<file path="src/rtl/signal_conflict_monitor_pkg.sv">
// ============================================================================
// Module : signal_conflict_monitor_pkg
// Brief  : Light codes, fault codes, FSM states and helpers for the monitor.
// Rev    : 1.0  initial release
// ============================================================================
`default_nettype none

package signal_conflict_monitor_pkg;

   localparam logic [1:0] RED     = 2'd0;
   localparam logic [1:0] YELLOW  = 2'd1;
   localparam logic [1:0] GREEN   = 2'd2;
   localparam logic [1:0] ILLEGAL = 2'd3;

   localparam logic [2:0] FC_NONE     = 3'd0;
   localparam logic [2:0] FC_CONFLICT = 3'd1;
   localparam logic [2:0] FC_ILLEGAL  = 3'd2;
   localparam logic [2:0] FC_TRANS    = 3'd3;
   localparam logic [2:0] FC_YELLOW   = 3'd4;
   localparam logic [2:0] FC_ALLRED   = 3'd5;

   localparam logic [2:0] LAMP_RED    = 3'b001;
   localparam logic [2:0] LAMP_YELLOW = 3'b010;
   localparam logic [2:0] LAMP_GREEN  = 3'b100;

   typedef logic [1:0] state_t;
   localparam state_t ST_INIT  = 2'd0;
   localparam state_t ST_RUN   = 2'd1;
   localparam state_t ST_FAULT = 2'd2;

   // Code 3 never reaches the lamps (it faults), so it falls back to red.
   function automatic logic [2:0] decode_lamp(input logic [1:0] code);
      case (code)
         YELLOW:  decode_lamp = LAMP_YELLOW;
         GREEN:   decode_lamp = LAMP_GREEN;
         default: decode_lamp = LAMP_RED;
      endcase
   endfunction

   function automatic logic [2:0] encode_fault(input logic conflict,
                                               input logic illegal,
                                               input logic trans,
                                               input logic short_y,
                                               input logic short_ar);
      if (conflict)      encode_fault = FC_CONFLICT;
      else if (illegal)  encode_fault = FC_ILLEGAL;
      else if (trans)    encode_fault = FC_TRANS;
      else if (short_y)  encode_fault = FC_YELLOW;
      else if (short_ar) encode_fault = FC_ALLRED;
      else               encode_fault = FC_NONE;
   endfunction

endpackage

`default_nettype wire

</file>
<file path="src/rtl/signal_conflict_monitor_road_aspect_checker.sv">
// ============================================================================
// Module : road_aspect_checker
// Brief  : Per-road sequence checker: previous code, yellow dwell counter.
// Rev    : 1.0  initial release
// ============================================================================
`default_nettype none

module road_aspect_checker
   import signal_conflict_monitor_pkg::*;
#(
   parameter int MIN_YELLOW = 3
) (
   input  logic       clk,
   input  logic       reset,
   input  logic [1:0] i_code,
   input  logic       i_adopt,
   input  logic       i_active,
   output logic       o_illegal_code,
   output logic       o_illegal_trans,
   output logic       o_short_yellow,
   output logic       o_r2g
);

   localparam int              c_YW   = $clog2(MIN_YELLOW + 1);
   localparam logic [c_YW-1:0] c_YMAX = c_YW'(MIN_YELLOW);
   localparam logic [c_YW-1:0] c_YONE = c_YW'(1);

   logic [1:0]      prev_q, prev_d;
   logic [c_YW-1:0] ycnt_q, ycnt_d;
   logic            w_hold;
   logic            w_step_ok;

   always_comb begin
      w_hold    = (i_code == prev_q);
      w_step_ok = (prev_q == GREEN  && i_code == YELLOW) ||
                  (prev_q == YELLOW && i_code == RED)    ||
                  (prev_q == RED    && i_code == GREEN);

      o_illegal_code  = (i_code == ILLEGAL);
      o_illegal_trans = !w_hold && !w_step_ok;
      o_short_yellow  = (prev_q == YELLOW) && (i_code == RED) && (ycnt_q < c_YMAX);
      o_r2g           = (prev_q == RED) && (i_code == GREEN);

      prev_d = prev_q;
      ycnt_d = ycnt_q;
      if (i_adopt) begin
         prev_d = i_code;
         ycnt_d = (i_code == YELLOW) ? c_YONE : '0;
      end else if (i_active) begin
         prev_d = i_code;
         if (i_code != YELLOW)
            ycnt_d = '0;
         else if (prev_q != YELLOW)
            ycnt_d = c_YONE;
         else if (ycnt_q < c_YMAX)
            ycnt_d = ycnt_q + c_YONE;
      end
   end

   always_ff @(posedge clk) begin
      if (reset) begin
         prev_q <= RED;
         ycnt_q <= '0;
      end else begin
         prev_q <= prev_d;
         ycnt_q <= ycnt_d;
      end
   end

endmodule

`default_nettype wire

</file>
<file path="src/rtl/signal_conflict_monitor.sv">
// ============================================================================
// Module : signal_conflict_monitor
// Brief  : Decodes junction light codes to lamps and latches safety faults,
//          flashing both reds until reset.
//          Optional macro SIGNAL_MONITOR_FAULT_CLR_EN adds a fault_clr input.
// Rev    : 1.0  initial release
// ============================================================================
`default_nettype none

module signal_conflict_monitor
   import signal_conflict_monitor_pkg::*;
#(
   parameter int MIN_YELLOW = 3,
   parameter int MIN_ALLRED = 2,
   parameter int FLASH_DIV  = 8
) (
   input  logic       clk,
   input  logic       reset,
   input  logic [1:0] hi_way,
   input  logic [1:0] cnt_way,
`ifdef SIGNAL_MONITOR_FAULT_CLR_EN
   input  logic       fault_clr,
`endif
   output logic [2:0] hi_lamp,
   output logic [2:0] cnt_lamp,
   output logic       fault,
   output logic [2:0] fault_code
);

   localparam int              c_AW   = $clog2(MIN_ALLRED + 1);
   localparam logic [c_AW-1:0] c_AMAX = c_AW'(MIN_ALLRED);
   localparam logic [c_AW-1:0] c_AONE = c_AW'(1);
   localparam int              c_FW   = $clog2(FLASH_DIV + 1);
   localparam logic [c_FW-1:0] c_FEND = c_FW'(FLASH_DIV - 1);
   localparam logic [c_FW-1:0] c_FONE = c_FW'(1);

   state_t          state_q, state_d;
   logic [c_AW-1:0] allred_q, allred_d;
   logic [c_FW-1:0] flash_cnt_q, flash_cnt_d;
   logic            flash_on_q, flash_on_d;
   logic [2:0]      hi_lamp_q, hi_lamp_d;
   logic [2:0]      cnt_lamp_q, cnt_lamp_d;
   logic            fault_q, fault_d;
   logic [2:0]      fault_code_q, fault_code_d;

   logic       w_clr;
   logic       w_is_init, w_is_run;
   logic       w_hi_ill, w_hi_trans, w_hi_sy, w_hi_r2g;
   logic       w_cnt_ill, w_cnt_trans, w_cnt_sy, w_cnt_r2g;
   logic       w_conflict, w_short_ar;
   logic [2:0] w_cause;

`ifdef SIGNAL_MONITOR_FAULT_CLR_EN
   assign w_clr = fault_clr;
`else
   assign w_clr = 1'b0;
`endif

   assign w_is_init = (state_q == ST_INIT);
   assign w_is_run  = (state_q == ST_RUN);

   road_aspect_checker #(.MIN_YELLOW(MIN_YELLOW)) u_hi_chk (
      .clk             (clk),
      .reset           (reset),
      .i_code          (hi_way),
      .i_adopt         (w_is_init),
      .i_active        (w_is_run),
      .o_illegal_code  (w_hi_ill),
      .o_illegal_trans (w_hi_trans),
      .o_short_yellow  (w_hi_sy),
      .o_r2g           (w_hi_r2g)
   );

   road_aspect_checker #(.MIN_YELLOW(MIN_YELLOW)) u_cnt_chk (
      .clk             (clk),
      .reset           (reset),
      .i_code          (cnt_way),
      .i_adopt         (w_is_init),
      .i_active        (w_is_run),
      .o_illegal_code  (w_cnt_ill),
      .o_illegal_trans (w_cnt_trans),
      .o_short_yellow  (w_cnt_sy),
      .o_r2g           (w_cnt_r2g)
   );

   always_comb begin
      w_conflict = (hi_way == YELLOW || hi_way == GREEN) &&
                   (cnt_way == YELLOW || cnt_way == GREEN);
      // allred_q counts consecutive both-red samples up to the previous cycle.
      w_short_ar = (w_hi_r2g || w_cnt_r2g) && (allred_q < c_AMAX);

      if (w_is_init)
         w_cause = encode_fault(w_conflict, w_hi_ill || w_cnt_ill, 1'b0, 1'b0, 1'b0);
      else
         w_cause = encode_fault(w_conflict, w_hi_ill || w_cnt_ill,
                                w_hi_trans || w_cnt_trans,
                                w_hi_sy || w_cnt_sy, w_short_ar);

      state_d      = state_q;
      allred_d     = allred_q;
      flash_cnt_d  = flash_cnt_q;
      flash_on_d   = flash_on_q;
      hi_lamp_d    = hi_lamp_q;
      cnt_lamp_d   = cnt_lamp_q;
      fault_d      = fault_q;
      fault_code_d = fault_code_q;

      case (state_q)
         ST_INIT, ST_RUN: begin
            if (w_cause != FC_NONE) begin
               state_d      = ST_FAULT;
               fault_d      = 1'b1;
               fault_code_d = w_cause;
               flash_cnt_d  = '0;
               flash_on_d   = 1'b1;
               hi_lamp_d    = LAMP_RED;
               cnt_lamp_d   = LAMP_RED;
            end else begin
               state_d    = ST_RUN;
               hi_lamp_d  = decode_lamp(hi_way);
               cnt_lamp_d = decode_lamp(cnt_way);
               if (w_is_init)
                  allred_d = c_AMAX;
               else if (hi_way == RED && cnt_way == RED)
                  allred_d = (allred_q < c_AMAX) ? allred_q + c_AONE : allred_q;
               else
                  allred_d = '0;
            end
         end
         ST_FAULT: begin
            if (w_clr) begin
               state_d      = ST_INIT;
               fault_d      = 1'b0;
               fault_code_d = FC_NONE;
               allred_d     = '0;
               flash_cnt_d  = '0;
               flash_on_d   = 1'b1;
               hi_lamp_d    = LAMP_RED;
               cnt_lamp_d   = LAMP_RED;
            end else begin
               if (flash_cnt_q == c_FEND) begin
                  flash_cnt_d = '0;
                  flash_on_d  = !flash_on_q;
               end else begin
                  flash_cnt_d = flash_cnt_q + c_FONE;
               end
               hi_lamp_d  = {2'b00, flash_on_d};
               cnt_lamp_d = {2'b00, flash_on_d};
            end
         end
         default: state_d = ST_INIT;
      endcase
   end

   always_ff @(posedge clk) begin
      if (reset) begin
         state_q      <= ST_INIT;
         allred_q     <= '0;
         flash_cnt_q  <= '0;
         flash_on_q   <= 1'b1;
         hi_lamp_q    <= LAMP_RED;
         cnt_lamp_q   <= LAMP_RED;
         fault_q      <= 1'b0;
         fault_code_q <= FC_NONE;
      end else begin
         state_q      <= state_d;
         allred_q     <= allred_d;
         flash_cnt_q  <= flash_cnt_d;
         flash_on_q   <= flash_on_d;
         hi_lamp_q    <= hi_lamp_d;
         cnt_lamp_q   <= cnt_lamp_d;
         fault_q      <= fault_d;
         fault_code_q <= fault_code_d;
      end
   end

   assign hi_lamp    = hi_lamp_q;
   assign cnt_lamp   = cnt_lamp_q;
   assign fault      = fault_q;
   assign fault_code = fault_code_q;

endmodule

`default_nettype wire

</file>
<file path="config.mk">
export PLATFORM = asap7
export DESIGN_NAME = signal_conflict_monitor
export DESIGN_NICKNAME = d
export VERILOG_FILES = /design/src/rtl/signal_conflict_monitor_pkg.sv /design/src/rtl/signal_conflict_monitor_road_aspect_checker.sv /design/src/rtl/signal_conflict_monitor.sv
export SDC_FILE = /design/constraint.sdc
export NUM_CORES = 1
export LEC_CHECK = 0
export BUFFER_PORTS_ARGS = -buffer_cell BUFx2_ASAP7_75t_R
export CAP_MARGIN = 20
export CORE_ASPECT_RATIO = 0.75
export CORE_MARGIN = 1
export CORE_UTILIZATION = 50
export CORNER = BC
export DETAILED_ROUTE_END_ITERATION = 16
export PLACE_DENSITY = 0.71
export SYNTH_ARGS = -nofsm -noshare
export SYNTH_HDL_FRONTEND = slang
export SYNTH_SLANG_ARGS = --single-unit
export TNS_END_PERCENT = 50
</file>
<file path="constraint.sdc">
# times in ps, capacitances in fF
create_clock -name clk -period 561 [get_ports clk]
set_input_delay 56.1 -clock clk [delete_from_list [all_inputs] [get_ports clk]]
set_output_delay 56.1 -clock clk [all_outputs]
set_load 5 [all_outputs]
</file>
# After elaboration in Yosys (flattened, before gate mapping)
# Cells that the tools add are included.
# word_totals
register_bits,27
input_bits,6
output_inout_bits,10
# classes
n_addsub,4
magnitude_cmp,3
eq_ne,21
muxes,41
bitwise,1
reduce_logical,44
# op_table
operator,n
$mux 2,20
$mux 3,8
$pmux 3 s2,4
$eq 2x2->1 const B,7
$logic_and 1x1->1,13
$eq 2x1->1 const B,5
$logic_not 2->1,5
$logic_or 1x1->1,10
$mux 4,2
$ne 2x1->1 const B,4
$pmux 4 s2,1
$reduce_and 2->1,4
$reduce_bool 4->1,2
$add 2x1->2 const B,3
$lt 2x2->1 const B,3
$logic_not 1->1,5
$add 4x1->4 const B,1
$eq 2x2->1,2
$eq 4x3->1 const B,1
$mux 1,4
$pmux 2 s2,1
$reduce_bool 2->1,2
$ne 3x2->1 const B,1
$reduce_and 3->1,1
other kinds (5),5

# Depth between registers and ports, before layout
# Gate-level depths: netlist of the first run.
# depth
word_depth,14
mapped_depth,9

# Hierarchy
# From an unflattened synthesis of the first run, not the netlist that was laid out.
# unflattened
hier_cells,204
area_unflattened_um2,24.392
# modules_own_cells
mod,instances,cells_each,area_each_um2,seq_area_each_um2
signal_conflict_monitor,1,134,16.402,5.540
road_aspect_checker,2,35,3.995,1.166

# Least setup slack after synthesis of the first run
# No wires, ideal clock.
# synth_path
path_type,input to register
from,input port hi_way[0]
to,"register cnt_lamp_q[0], in the netlist cnt_lamp[0]"
t_arrival_ps,238.6
required_ps,551.7
path_slack_ps,313.1
stages,9
path_cell_list,BUFx6f > AND2x2 > AO211x2 > AOI221x1 > OA211x2 > OR4x1 > BUFx6f > AO221x1 > AO221x2
# synth_between
elab_chain_len,14
elab_cells_between_ends,32
# synth_lines
element,line_no,source
"start, declared",signal_conflict_monitor.sv:19,"input logic [1:0] hi_way,"
$eq 2x1->1 / $logic_not 2->1 (equally long branches),-,
"$logic_and 1x1->1, on equally long branches","signal_conflict_monitor_road_aspect_checker.sv:35, signal_conflict_monitor_road_aspect_checker.sv:36, signal_conflict_monitor_road_aspect_checker.sv:41",
$logic_or 1x1->1,signal_conflict_monitor_road_aspect_checker.sv:35,w_step_ok = (prev_q == GREEN && i_code == YELLOW) ||
$logic_or 1x1->1,signal_conflict_monitor_road_aspect_checker.sv:36,(prev_q == YELLOW && i_code == RED) ||
$logic_not 1->1,signal_conflict_monitor_road_aspect_checker.sv:40,o_illegal_trans = !w_hold && !w_step_ok;
$logic_and 1x1->1,signal_conflict_monitor_road_aspect_checker.sv:40,
$logic_or 1x1->1,signal_conflict_monitor.sv:96,"w_hi_trans || w_cnt_trans,"
$mux 3,signal_conflict_monitor_pkg.sv:47,else if (trans) encode_fault = FC_TRANS;
$mux 3,signal_conflict_monitor_pkg.sv:46,else if (illegal) encode_fault = FC_ILLEGAL;
$mux 3,signal_conflict_monitor_pkg.sv:45,if (conflict) encode_fault = FC_CONFLICT;
$mux 3 *,signal_conflict_monitor.sv:92,if (w_is_init)
$reduce_bool 3->1 *,signal_conflict_monitor.sv:110,if (w_cause != FC_NONE) begin
$mux 3 *,signal_conflict_monitor.sv:110,
$pmux 3 s2 *,signal_conflict_monitor.sv:108,case (state_q)
"end signal, assigned",signal_conflict_monitor.sv:171,cnt_lamp_q <= cnt_lamp_d;
"end, declared",signal_conflict_monitor.sv:42,"logic [2:0] cnt_lamp_q, cnt_lamp_d;"
# Mark *: on every way between the ends. The rest lies on a longest branch, timed or not.
# A chain may end at the register's enable or synchronous reset.

# Worst setup path in the final report of the first run
# layout_path
from,register state_q[1]
to,"register cnt_lamp_q[0], in the netlist cnt_lamp[0]"
# layout_between
elab_chain_len,5
elab_cells_between_ends,9
# layout_lines
element,line_no,source
"start, declared",signal_conflict_monitor.sv:37,"state_t state_q, state_d;"
"start signal, assigned",signal_conflict_monitor.sv:166,state_q <= state_d;
$logic_not 2->1,"signal_conflict_monitor.sv:59, signal_conflict_monitor.sv:108",
$mux 3,signal_conflict_monitor.sv:92,
$reduce_bool 3->1,signal_conflict_monitor.sv:110,
$mux 3,signal_conflict_monitor.sv:110,
$pmux 3 s2,signal_conflict_monitor.sv:108,
# Several ways; a longest one is shown, not always the timed one.

==> flow_results.xml, run 1 <==
<?xml version="1.0" encoding="UTF-8"?>
<metrics>
  <group name="run_status">
    <metric name="run_status" unit="">complete, no violations</metric>
  </group>
  <group name="pwr">
    <metric name="fin_total_pwr" unit="uW">217</metric>
    <metric name="power.combinational.fraction" unit="%">34.7</metric>
    <metric name="switching_power" unit="uW">76.0</metric>
    <metric name="vdd_ir_drop_max" unit="V">0.00269</metric>
    <metric name="cellLeakagePower" unit="uW">0.0143</metric>
    <metric name="internal_power" unit="uW">141</metric>
    <metric name="swShare" unit="%">35.0</metric>
    <metric name="clkPwrFrac" unit="%">19.5</metric>
    <metric name="power_density_of_the_placed_cells" unit="nW/um^2">8840</metric>
    <metric name="seqPwrFrac" unit="%">45.8</metric>
  </group>
  <group name="route">
    <metric name="drt_wl_total" unit="microns">391</metric>
    <metric name="drt-m2-wl" unit="microns">162</metric>
    <metric name="detailroute.wirelength.m4" unit="microns">30</metric>
    <metric name="drt_first_iter_violations" unit="">49</metric>
    <metric name="detail_route.wl_per_cell" unit="microns">1.69</metric>
    <metric name="m3WireLength" unit="microns">185</metric>
    <metric name="antenna_violating_nets_post_route" unit="">0</metric>
    <metric name="post-route-drc-count" unit="">0</metric>
    <metric name="route.detailed.vias_per_inst" unit="">6.92</metric>
    <metric name="firstDrtPassIters" unit="">4</metric>
    <metric name="num_vias" unit="">1605</metric>
  </group>
  <group name="clocking">
    <metric name="cts_buffers" unit="">3</metric>
    <metric name="cts.reportedPaths.clkPinSlew" unit="ps">34</metric>
    <metric name="worst_skew_pair.late_latency" unit="ps">38</metric>
    <metric name="clockRootBuffer" unit="">BUFx2</metric>
    <metric name="postCtsSetupBuffers" unit="">0</metric>
    <metric name="postCtsHoldBufs" unit="">0</metric>
    <metric name="cts-resized-gates" unit="">0</metric>
    <metric name="cts_tree" unit="">built</metric>
    <metric name="cts_sinks" unit="">27</metric>
    <metric name="clock_tree.htree_level_count" unit="">1</metric>
    <metric name="maximum_clock_path_buffer_count" unit="">2</metric>
  </group>
  <group name="critical_path">
    <metric name="worstReg2RegStart" unit="">state_q[1]$_SDFFE_PP0N_</metric>
    <metric name="critical_path.startpoint_type" unit="">register</metric>
    <metric name="worstPathBufferInverterCount" unit="">0</metric>
    <metric name="crit_family" unit="">simple AND/OR/NAND/NOR gates</metric>
    <metric name="criticalPathCategory" unit="">register to register</metric>
    <metric name="critical_path.startpoint" unit="">state_q[1]$_SDFFE_PP0N_</metric>
    <metric name="timing.critical_path.fanout_max" unit="">26</metric>
    <metric name="cp_cell_sequence" unit="">NAND2x1 &gt; NAND2x1 &gt; OA21x2 &gt; OA21x2 &gt; OR4x1 &gt; AO221x1 &gt; AO221x2</metric>
    <metric name="timing.critical_path.slowest_stage_cell" unit="">DFFHQNx1</metric>
    <metric name="cp_data_arrival_time" unit="ps">343</metric>
    <metric name="timing.critical_path.slowest_cell_delay" unit="ps">98</metric>
    <metric name="timing.critical_path.required" unit="ps">599</metric>
    <metric name="crit_path_end_kind" unit="">register</metric>
  </group>
  <group name="grt">
    <metric name="grt_use_total" unit="%">6.42</metric>
    <metric name="global_route_wire_length_before_repair" unit="microns">659</metric>
    <metric name="first_global_vias" unit="">1479</metric>
    <metric name="maximum_number_of_pins_on_one_net_before_global_route_repair" unit="">27</metric>
    <metric name="overflow_left_after_global_routing" unit="">0</metric>
  </group>
  <group name="layout">
    <metric name="layout-drive-gt1-share" unit="%">31.6</metric>
    <metric name="final_area" unit="sq um">24.6</metric>
    <metric name="syn_to_final_growth" unit="%">5.51</metric>
    <metric name="antenna-diode-count" unit="">0</metric>
    <metric name="final-instance-count-excl-fill" unit="">232</metric>
    <metric name="layout.nets" unit="">197</metric>
  </group>
  <group name="logic_synthesis">
    <metric name="synth-xor-area-share" unit="%">5.08</metric>
    <metric name="netlist_area" unit="sq um">23.3</metric>
    <metric name="yosysUniqueCellTypes" unit="">36</metric>
    <metric name="async_reset_ff_share" unit="%">0</metric>
    <metric name="yosys_most_used_dff" unit="">DFFHQNx1</metric>
    <metric name="synthesis.nets" unit="">190</metric>
    <metric name="yosys.area_share.simple" unit="%">24.9</metric>
    <metric name="yosys_top_cell_area_share" unit="%">33.8</metric>
    <metric name="netlist_instances" unit="">184</metric>
    <metric name="avgSynthCellArea" unit="sq um">0.126</metric>
    <metric name="yosysTopAreaCell" unit="">DFFHQNx1</metric>
    <metric name="compound_gate_portion_of_the_synthesized_area" unit="%">23.6</metric>
    <metric name="yosys_warnings" unit="">1</metric>
    <metric name="synth-adder-area-share" unit="%">0.564</metric>
    <metric name="synth_comb_area_leader" unit="">simple AND/OR/NAND/NOR gates</metric>
    <metric name="synth_common_cells" unit="">DFFHQNx1, INVx1, NOR2x1, NAND2x1</metric>
    <metric name="synth-seq-cells" unit="">27</metric>
    <metric name="synth.top_cells.by_area" unit="">DFFHQNx1, INVx1, NOR2x1</metric>
    <metric name="synth_sequential_area_ratio" unit="%">33.8</metric>
  </group>
  <group name="sta">
    <metric name="layout_setup_ws" unit="ps">256</metric>
    <metric name="tightest_slew" unit="ps">155</metric>
    <metric name="report.final.hold_viol_count" unit="">0</metric>
    <metric name="period_minus_slack" unit="ps">305</metric>
    <metric name="final_min_period_over_clock_period" unit="%">54.4</metric>
    <metric name="finalSetupViolations" unit="">0</metric>
    <metric name="fmaxAchievable" unit="MHz">3280</metric>
    <metric name="final.setup_skew" unit="ps">3.16</metric>
    <metric name="slew_headroom" unit="%">51.6</metric>
    <metric name="final.setup.tns" unit="ps">0</metric>
    <metric name="rsz_0062_raised_after_global_routing" unit="">false</metric>
    <metric name="slew_viol_final" unit="">0</metric>
  </group>
  <group name="placed_design">
    <metric name="place.port_buffers" unit="">15</metric>
    <metric name="dpl_cell_area" unit="sq um">24.1</metric>
    <metric name="dp.cells" unit="">228</metric>
    <metric name="detailed_place_hpwl" unit="microns">294</metric>
    <metric name="pre_cts_ws" unit="ps">256</metric>
    <metric name="routabilityCongestion" unit="">0.532</metric>
  </group>
  <group name="worst_hold_path">
    <metric name="min_from" unit="">reset</metric>
    <metric name="hold_class" unit="">primary input to register</metric>
  </group>
  <group name="floorplanning">
    <metric name="effective_utilization_at_floorplan" unit="%">52.4</metric>
    <metric name="io_pins" unit="">16</metric>
    <metric name="dieArea" unit="sq um">78.1</metric>
    <metric name="design.core.area" unit="sq um">44.4</metric>
    <metric name="chipHeight" unit="microns">7.91</metric>
    <metric name="die_x" unit="microns">9.88</metric>
    <metric name="rows" unit="">21</metric>
  </group>
  <group name="run">
    <metric name="cap_viol_max_count" unit="">0</metric>
  </group>
</metrics>
[power by group through the flow]
| stage | sequential, uW | combinational, uW | clock [uW] |
|---|---|---|---|
| after floorplan | 95.9 | 77.9 | 0 |
| final | 99.4 | 75.4 | 42.3 |
| after global routing | 100 | 78.4 | 44.4 |
| after detailed placement | 102 | 74.8 | 0 |
| after CTS | 99.4 | 75.2 | 42.6 |
| after global placement | 102 | 74.1 | 0 |
[final timing paths]
check                                                   to  slack [ps]  depth (start not counted)
worst min register to register          fault$_SDFFE_PP0P_          38                          1
worst max register to register    cnt_lamp[0]$_SDFFE_PP1P_         256                          7
worst min-delay path            fault_code[1]$_SDFFE_PP0P_          31                          2
worst max-delay path              cnt_lamp[0]$_SDFFE_PP1P_         256                          7
[routing by layer]
layer / part of all wire [%] / up-vias / GRT usage, %
M3: 47 / 98 / 12.4
M2: 41 / 850 / 15.5
M6: 0 / 0 / 0
M7: 0 / - / 0
M1: - / 642 / -
M4: 7.7 / 15 / 1.86
M5: 3.3 / 0 / 1.49
[final cells by class]
class,instances,area [sq um]
Sequential cell,27,7.87
Timing Repair Buffer,15,1.09
Clock buffer,4,0.452
Inverter,29,1.30
Multi-Input combinational cell,115,12.6
Fill cell,232,19.8
Tap cell,42,1.22
[per-stage QoR]
| stage | hold WS [ps] | utilization, % |
|---|---|---|
| floorplan | 35.2 | - |
| global placement | 36.3 | 54.3 |
| detailed placement | 36.7 | 54.3 |
| CTS | 30.8 | 55.3 |
| global route | 30.4 | 55.3 |
| finish | 30.6 | 55.3 |
[placed cells by master (no fill, tap or decap), types with 2 or more instances in the layout]
master,count
OA211x2,9
XNOR2x1,4
INVx1,27
BUFx2,18
OR4x1,3
OAI21x1,3
DFFHQNx1,27
XNOR2x2,2
AO211x2,2
INVx2,2
OR2x2,3
AO221x2,2
AO22x1,2
NOR2x1,13
OR3x1,5
AND2x2,8
AND4x1,5
AOI21x1,4
NAND2x1,11
AO32x1,6
OA21x2,9
OR5x1,4
AO21x1,5
AND3x1,6
[worst register-to-register path, stage by stage (launching register included)]
cell and delay [ps]:
DFFHQNx1 98, NAND2x1 56, NAND2x1 15, OA21x2 16, OA21x2 14, OR4x1 46
AO221x1 32, AO221x2 27
[kinds of logic after synthesis]
logic type	after synthesis
flops	27
compound gates	45
xor+xnor	7
fa+ha+maj	1
simple gates	62
buf+inv	42
[registers in the layout, summed over array words and instances, names as in the netlist]
name and cells:
u_hi_chk.prev_q 2, hi_lamp 3, cnt_lamp 3, flash_cnt_q 4
fault_code 3, flash_on_q 1, u_cnt_chk.prev_q 2, u_cnt_chk.ycnt_q 2
state_q 2, fault 1, allred_q 2, u_hi_chk.ycnt_q 2
No activity file was read; power rests on OpenSTA's default activity.
==> run 2, diff against run 1 <==
==> constraint.sdc (replaced) <==
# times in ps, capacitances in fF
create_clock -name clk -period 309 [get_ports clk]
set_input_delay 30.9 -clock clk [delete_from_list [all_inputs] [get_ports clk]]
set_output_delay 30.9 -clock clk [all_outputs]
set_load 5 [all_outputs]
==> run 2 against run 1 <==
Effect of this change: clock skew increased by 1.2 ps; power increased by 73%; sequential power rose by 74%; setup slack worse by 200 ps; via count is 0.19% higher; final area down 0.30%; critical path depth stayed put; routed wire length up 2.3%; flip-flop and latch count stayed put; critical path type unchanged.
==> flow_results.xml, run 2 (synthesis gave the netlist of run 1 again) <==
<?xml version="1.0" encoding="UTF-8"?>
<metrics>
  <group name="run_status">
    <metric name="run_status" unit="">complete, no violations</metric>
  </group>
  <group name="critical_path">
    <metric name="timing.critical_path.required" unit="ps">339</metric>
    <metric name="timing.critical_path.fanout_max" unit="">8</metric>
    <metric name="crit_path_end_kind" unit="">register</metric>
    <metric name="cp_cell_sequence" unit="">INVx1 &gt; AO211x2 &gt; AOI221x1 &gt; OA211x2 &gt; OR4x1 &gt; NOR2x1 &gt; OA211x2</metric>
    <metric name="criticalPathCategory" unit="">register to register</metric>
    <metric name="critical_path.startpoint_type" unit="">register</metric>
    <metric name="cp_data_arrival_time" unit="ps">284</metric>
    <metric name="critPathMostFrequentCell" unit="">OA211x2</metric>
    <metric name="worstPathBufferInverterCount" unit="">1</metric>
    <metric name="timing.critical_path.slowest_stage_cell" unit="">DFFHQNx1</metric>
    <metric name="timing.critical_path.slowest_cell_delay" unit="ps">56</metric>
    <metric name="crit_family" unit="">compound AO/OA/AOI/OAI gates</metric>
  </group>
  <group name="floorplanning">
    <metric name="die_x" unit="microns">9.88</metric>
    <metric name="chipHeight" unit="microns">7.91</metric>
    <metric name="rows" unit="">21</metric>
    <metric name="design.core.area" unit="sq um">44.4</metric>
    <metric name="effective_utilization_at_floorplan" unit="%">52.4</metric>
    <metric name="dieArea" unit="sq um">78.1</metric>
    <metric name="io_pins" unit="">16</metric>
  </group>
  <group name="grt">
    <metric name="global_route_wire_length_before_repair" unit="microns">647</metric>
    <metric name="first_global_vias" unit="">1448</metric>
    <metric name="grt_use_total" unit="%">6.47</metric>
    <metric name="maximum_number_of_pins_on_one_net_before_global_route_repair" unit="">25</metric>
    <metric name="overflow_left_after_global_routing" unit="">0</metric>
  </group>
  <group name="layout">
    <metric name="fillCellCount" unit="">223</metric>
    <metric name="layout-drive-gt1-share" unit="%">31.9</metric>
    <metric name="syn_to_final_growth" unit="%">5.20</metric>
    <metric name="util_after_layout" unit="%">55.1</metric>
    <metric name="layout.nets" unit="">198</metric>
    <metric name="final_area" unit="sq um">24.5</metric>
    <metric name="antenna-diode-count" unit="">0</metric>
    <metric name="max_flop_register" unit="">flash_cnt_q</metric>
    <metric name="mostFrequentLayoutCells" unit="">INVx1, DFFHQNx1, BUFx2</metric>
    <metric name="largest_reg_flops" unit="">4</metric>
    <metric name="final-instance-count-excl-fill" unit="">233</metric>
  </group>
  <group name="route">
    <metric name="m3WireLength" unit="microns">198</metric>
    <metric name="post-route-drc-count" unit="">0</metric>
    <metric name="detailroute.wirelength.m4" unit="microns">21</metric>
    <metric name="drt-m2-wl" unit="microns">163</metric>
    <metric name="drt_first_iter_violations" unit="">35</metric>
    <metric name="detail_route.wl_per_cell" unit="microns">1.72</metric>
    <metric name="route.detailed.vias_per_inst" unit="">6.90</metric>
    <metric name="antenna_violating_nets_post_route" unit="">0</metric>
    <metric name="firstDrtPassIters" unit="">4</metric>
    <metric name="drt_wl_total" unit="microns">400</metric>
    <metric name="num_vias" unit="">1608</metric>
  </group>
  <group name="clocking">
    <metric name="clockRootBuffer" unit="">BUFx2</metric>
    <metric name="postCtsHoldBufs" unit="">0</metric>
    <metric name="postCtsSetupBuffers" unit="">0</metric>
    <metric name="cts_tree" unit="">built</metric>
    <metric name="cts.reportedPaths.clkPinSlew" unit="ps">34</metric>
    <metric name="cts_buffers" unit="">3</metric>
    <metric name="cts-resized-gates" unit="">0</metric>
    <metric name="clock_tree.htree_level_count" unit="">1</metric>
    <metric name="worst_skew_pair.late_latency" unit="ps">39</metric>
    <metric name="maximum_clock_path_buffer_count" unit="">2</metric>
    <metric name="cts_sinks" unit="">27</metric>
  </group>
  <group name="placed_design">
    <metric name="place.port_buffers" unit="">15</metric>
    <metric name="dp.cells" unit="">229</metric>
    <metric name="detailed_place_hpwl" unit="microns">301</metric>
    <metric name="dpl_cell_area" unit="sq um">24.2</metric>
    <metric name="routabilityCongestion" unit="">0.530</metric>
    <metric name="pre_cts_ws" unit="ps">52.6</metric>
  </group>
  <group name="sta">
    <metric name="period_minus_slack" unit="ps">254</metric>
    <metric name="finalSetupViolations" unit="">0</metric>
    <metric name="slew_headroom" unit="%">71.7</metric>
    <metric name="final_min_period_over_clock_period" unit="%">82.2</metric>
    <metric name="rsz_0062_raised_after_global_routing" unit="">false</metric>
    <metric name="slew_viol_final" unit="">0</metric>
    <metric name="fmaxAchievable" unit="MHz">3940</metric>
    <metric name="final.setup.tns" unit="ps">0</metric>
    <metric name="tightest_slew" unit="ps">90.7</metric>
    <metric name="report.final.hold_viol_count" unit="">0</metric>
    <metric name="layout_setup_ws" unit="ps">55.0</metric>
    <metric name="final.setup_skew" unit="ps">4.33</metric>
  </group>
  <group name="pwr">
    <metric name="power_density_of_the_placed_cells" unit="nW/um^2">15300</metric>
    <metric name="vdd_ir_drop_max" unit="V">0.00512</metric>
    <metric name="cellLeakagePower" unit="uW">0.0142</metric>
  </group>
  <group name="run">
    <metric name="cap_viol_max_count" unit="">0</metric>
  </group>
  <group name="worst_hold_path">
    <metric name="hold_class" unit="">primary input to register</metric>
  </group>
</metrics>
-- run 2: cell count changes in the layout (fill, tap and decap cells not counted), sizes merged --
cell / before / now
BUF: 19 / 20
-- run 2: per-stage QoR --
step | hold slack [ps] | total power (uW)
after floorplan | 35.2 | 315
after global placement | 36.2 | 320
after detailed placement | 36.8 | 322
after CTS | 5.84 | 375
after global routing | 6.05 | 385
final | 5.68 | 375
-- run 2: worst paths after layout --
check,start,endpoint,slack [ps],cells past startpoint
setup / recovery,u_hi_chk.prev_q[0]$_SDFFE_PP0P_,flash_cnt_q[0]$_SDFFE_PP0P_,55,7
hold reg to reg,fault$_SDFFE_PP0P_,fault$_SDFFE_PP0P_,38,1
hold / removal,reset,fault_code[1]$_SDFFE_PP0P_,6,2
setup reg to reg,u_hi_chk.prev_q[0]$_SDFFE_PP0P_,flash_cnt_q[0]$_SDFFE_PP0P_,55,7
-- run 2: layer usage --
layer / vias to the layer above / share of wire (%) / GRT usage [%]
M1: 644 / - / -
M2: 873 / 41 / 14.5
M7: - / 0 / 0
M5: 2 / 4.0 / 2.18
M3: 70 / 50 / 13.1
M6: 0 / 0 / 0
M4: 19 / 5.3 / 1.81
-- run 2: cell type report --
class	instances	area [sq um]	area share, %
Inverter	29	1.30	5.30
Timing Repair Buffer	16	1.18	4.82
Clock buffer	4	0.292	1.19
Multi-Input combinational cell	115	12.6	51.5
Tap cell	42	1.22	5.00
Sequential cell	27	7.87	32.2
-- run 2: where the power goes --
part	total [uW]	internal, uW	leakage (uW)	switching, uW
sequential	173	157	0.00430	15.4
clock	57.5	17.5	0.000174	40.0
combinational	145	62.9	0.00976	81.9
total	375	238	0.0142	137
==> run 3, diff against run 2 <==
==> constraint.sdc (replaced) <==
# times in ps, capacitances in fF
create_clock -name clk -period 244 [get_ports clk]
set_input_delay 24.4 -clock clk [delete_from_list [all_inputs] [get_ports clk]]
set_output_delay 24.4 -clock clk [all_outputs]
set_load 5 [all_outputs]
==> run 3 against run 2 <==
Effect of this change: die area did not move; global-route usage barely moved; maximum frequency rose by 6.4%; sequential share of layout area fell by 2.2 points; critical path type unchanged; critical endpoint is now flash_on_q$_SDFFE_PP1P_.
==> flow_results.xml, run 3 (synthesis gave the netlist of run 1 again) <==
<?xml version="1.0" encoding="UTF-8"?>
<metrics>
  <group name="layout">
    <metric name="max_flop_register" unit="">flash_cnt_q</metric>
    <metric name="most_frequent_standard_cell_in_the_layout_excluding_fill_and_tap_cells" unit="">INVx1</metric>
    <metric name="syn_to_final_growth" unit="%">13.2</metric>
    <metric name="antenna-diode-count" unit="">0</metric>
    <metric name="mostFrequentLayoutCells" unit="">INVx1, DFFHQNx1, BUFx2, BUFx3, NOR2x1</metric>
    <metric name="final-instance-count-excl-fill" unit="">252</metric>
    <metric name="largest_reg_flops" unit="">4</metric>
    <metric name="layout-drive-gt1-share" unit="%">39.5</metric>
    <metric name="layout.nets" unit="">217</metric>
    <metric name="fillCellCount" unit="">237</metric>
  </group>
  <group name="clocking">
    <metric name="clock_tree.htree_level_count" unit="">1</metric>
    <metric name="clockRootBuffer" unit="">BUFx2</metric>
    <metric name="cts.reportedPaths.clkPinSlew" unit="ps">34</metric>
    <metric name="worst_skew_pair.late_latency" unit="ps">38</metric>
    <metric name="cts_tree" unit="">built</metric>
    <metric name="cts_buffers" unit="">3</metric>
    <metric name="cts_sinks" unit="">27</metric>
    <metric name="maximum_clock_path_buffer_count" unit="">2</metric>
  </group>
  <group name="sta">
    <metric name="final.setup_skew" unit="ps">3.15</metric>
    <metric name="final.setup.tns" unit="ps">0</metric>
    <metric name="slew_headroom" unit="%">76.0</metric>
    <metric name="tightest_slew" unit="ps">76.9</metric>
    <metric name="finalSetupViolations" unit="">0</metric>
    <metric name="fmaxAchievable" unit="MHz">4190</metric>
    <metric name="report.final.hold_viol_count" unit="">0</metric>
    <metric name="period_minus_slack" unit="ps">239</metric>
    <metric name="slew_viol_final" unit="">0</metric>
    <metric name="rsz_0062_raised_after_global_routing" unit="">false</metric>
    <metric name="final_min_period_over_clock_period" unit="%">97.8</metric>
  </group>
  <group name="route">
    <metric name="drt_first_iter_violations" unit="">20</metric>
    <metric name="drt_wl_total" unit="microns">403</metric>
    <metric name="detail_route.wl_per_cell" unit="microns">1.60</metric>
    <metric name="post-route-drc-count" unit="">0</metric>
    <metric name="route.detailed.vias_per_inst" unit="">6.65</metric>
    <metric name="detailroute.wirelength.m4" unit="microns">29</metric>
    <metric name="firstDrtPassIters" unit="">3</metric>
    <metric name="m3WireLength" unit="microns">191</metric>
    <metric name="drt-m2-wl" unit="microns">166</metric>
    <metric name="num_vias" unit="">1676</metric>
    <metric name="antenna_violating_nets_post_route" unit="">0</metric>
  </group>
  <group name="critical_path">
    <metric name="timing.critical_path.slowest_stage_cell" unit="">DFFHQNx2</metric>
    <metric name="cp_cell_sequence" unit="">XNOR2x1 &gt; OR3x2 &gt; AO22x1 &gt; OA21x2 &gt; OR4x2 &gt; AO221x1 &gt; AO221x2</metric>
    <metric name="timing.critical_path.slowest_cell_delay" unit="ps">55</metric>
    <metric name="timing.critical_path.required" unit="ps">283</metric>
    <metric name="timing.critical_path.fanout_max" unit="">7</metric>
    <metric name="cp_data_arrival_time" unit="ps">278</metric>
    <metric name="crit_path_end_kind" unit="">register</metric>
    <metric name="criticalPathCategory" unit="">register to register</metric>
    <metric name="critical_path.startpoint_type" unit="">register</metric>
    <metric name="reg2reg_slack" unit="ps">5</metric>
  </group>
  <group name="floorplanning">
    <metric name="effective_utilization_at_floorplan" unit="%">52.4</metric>
    <metric name="chipHeight" unit="microns">7.91</metric>
    <metric name="die_x" unit="microns">9.88</metric>
    <metric name="io_pins" unit="">16</metric>
    <metric name="rows" unit="">21</metric>
    <metric name="dieArea" unit="sq um">78.1</metric>
    <metric name="design.core.area" unit="sq um">44.4</metric>
  </group>
  <group name="grt">
    <metric name="maximum_number_of_pins_on_one_net_before_global_route_repair" unit="">18</metric>
    <metric name="global_route_wire_length_before_repair" unit="microns">649</metric>
    <metric name="grt_use_total" unit="%">6.46</metric>
    <metric name="overflow_left_after_global_routing" unit="">0</metric>
    <metric name="first_global_vias" unit="">1490</metric>
  </group>
  <group name="pwr">
    <metric name="power_density_of_the_placed_cells" unit="nW/um^2">19800</metric>
    <metric name="cellLeakagePower" unit="uW">0.0163</metric>
    <metric name="vdd_ir_drop_max" unit="V">0.00611</metric>
    <metric name="switching_power" unit="uW">180</metric>
    <metric name="internal_power" unit="uW">343</metric>
    <metric name="swShare" unit="%">34.4</metric>
    <metric name="power.combinational.fraction" unit="%">40.0</metric>
    <metric name="fin_total_pwr" unit="uW">522</metric>
    <metric name="seqPwrFrac" unit="%">41.3</metric>
    <metric name="clkPwrFrac" unit="%">18.7</metric>
  </group>
  <group name="worst_hold_path">
    <metric name="hold_class" unit="">primary input to register</metric>
  </group>
  <group name="placed_design">
    <metric name="routabilityCongestion" unit="">0.533</metric>
    <metric name="detailed_place_hpwl" unit="microns">313</metric>
    <metric name="dp.cells" unit="">246</metric>
    <metric name="place.port_buffers" unit="">15</metric>
  </group>
  <group name="run_status">
    <metric name="run_status" unit="">complete, no violations</metric>
  </group>
  <group name="run">
    <metric name="cap_viol_max_count" unit="">0</metric>
  </group>
</metrics>
==> run 3: power by group through the flow <==
stage,clock network (uW),logic (uW),registers (uW)
final,97.8,209,216
after global routing,102,217,217
after CTS,98.5,207,215
after detailed placement,0,206,222
after global placement,0,204,221
after floorplan,0,179,220
==> run 3: critical path, delay by kind of cell (launching register included) <==
family	cells	cell delay (ps)
AND/OR/NAND/NOR	2	67
flip-flops	1	55
XOR/XNOR	1	19
AO/OA/AOI/OAI	4	97
==> run 3: through the flow <==
| step | utilization [%] | cell area (sq um) | hold WS, ps | setup slack, ps |
|---|---|---|---|---|
| 2_1_floorplan | - | 23.3 | 34.4 | 8.26 |
| 3_3_place_gp | 57.8 | 25.7 | 36.1 | 4.18 |
| 3_5_place_dp | 57.8 | 25.7 | 37.4 | 0.0574 |
| 4_1_cts | 59.0 | 26.2 | 8.44 | 1.63 |
| 5_1_grt | 59.3 | 26.3 | 7.88 | 0.738 |
| 6_report | 59.3 | 26.3 | 8.55 | 5.35 |
==> run 3: area by class of cell <==
type	count	area (sq um)	share of cell area, %
multi-input combinational	115	12.6	48.0
sequential	27	7.90	30.0
timing repair buffer	35	2.83	10.7
inverter	29	1.30	4.93
tap	42	1.22	4.65
clock buffer	4	0.452	1.72
==> run 3: timing repair <==
action	in CTS	in global routing
hold buffers	1	0
setup buffers	0	1
setup endpoints to repair	0	6
gates resized for setup	0	3
hold endpoints to repair	4	0
==> run 3: final timing paths <==
| kind | endpoint | depth (start not counted) | startpoint |
|---|---|---|---|
| max | flash_on_q$_SDFFE_PP1P_ | 7 | u_hi_chk.prev_q[0]$_SDFFE_PP0P_ |
| min | cnt_lamp[1]$_SDFFE_PP0P_ | 2 | cnt_way[0] |
| max reg2reg | flash_on_q$_SDFFE_PP1P_ | 7 | u_hi_chk.prev_q[0]$_SDFFE_PP0P_ |
| min reg2reg | fault$_SDFFE_PP0P_ | 1 | fault$_SDFFE_PP0P_ |
==> run 3: layer usage <==
metal  track usage, %  part of all wire (%)  vias up
M1                  -                     -      679
M2               14.3                    41      901
M3               13.3                    47       78
M4               2.02                   7.2       18
M5               1.78                   3.7        0
M6                  0                     0        0
M7                  0                     0        -
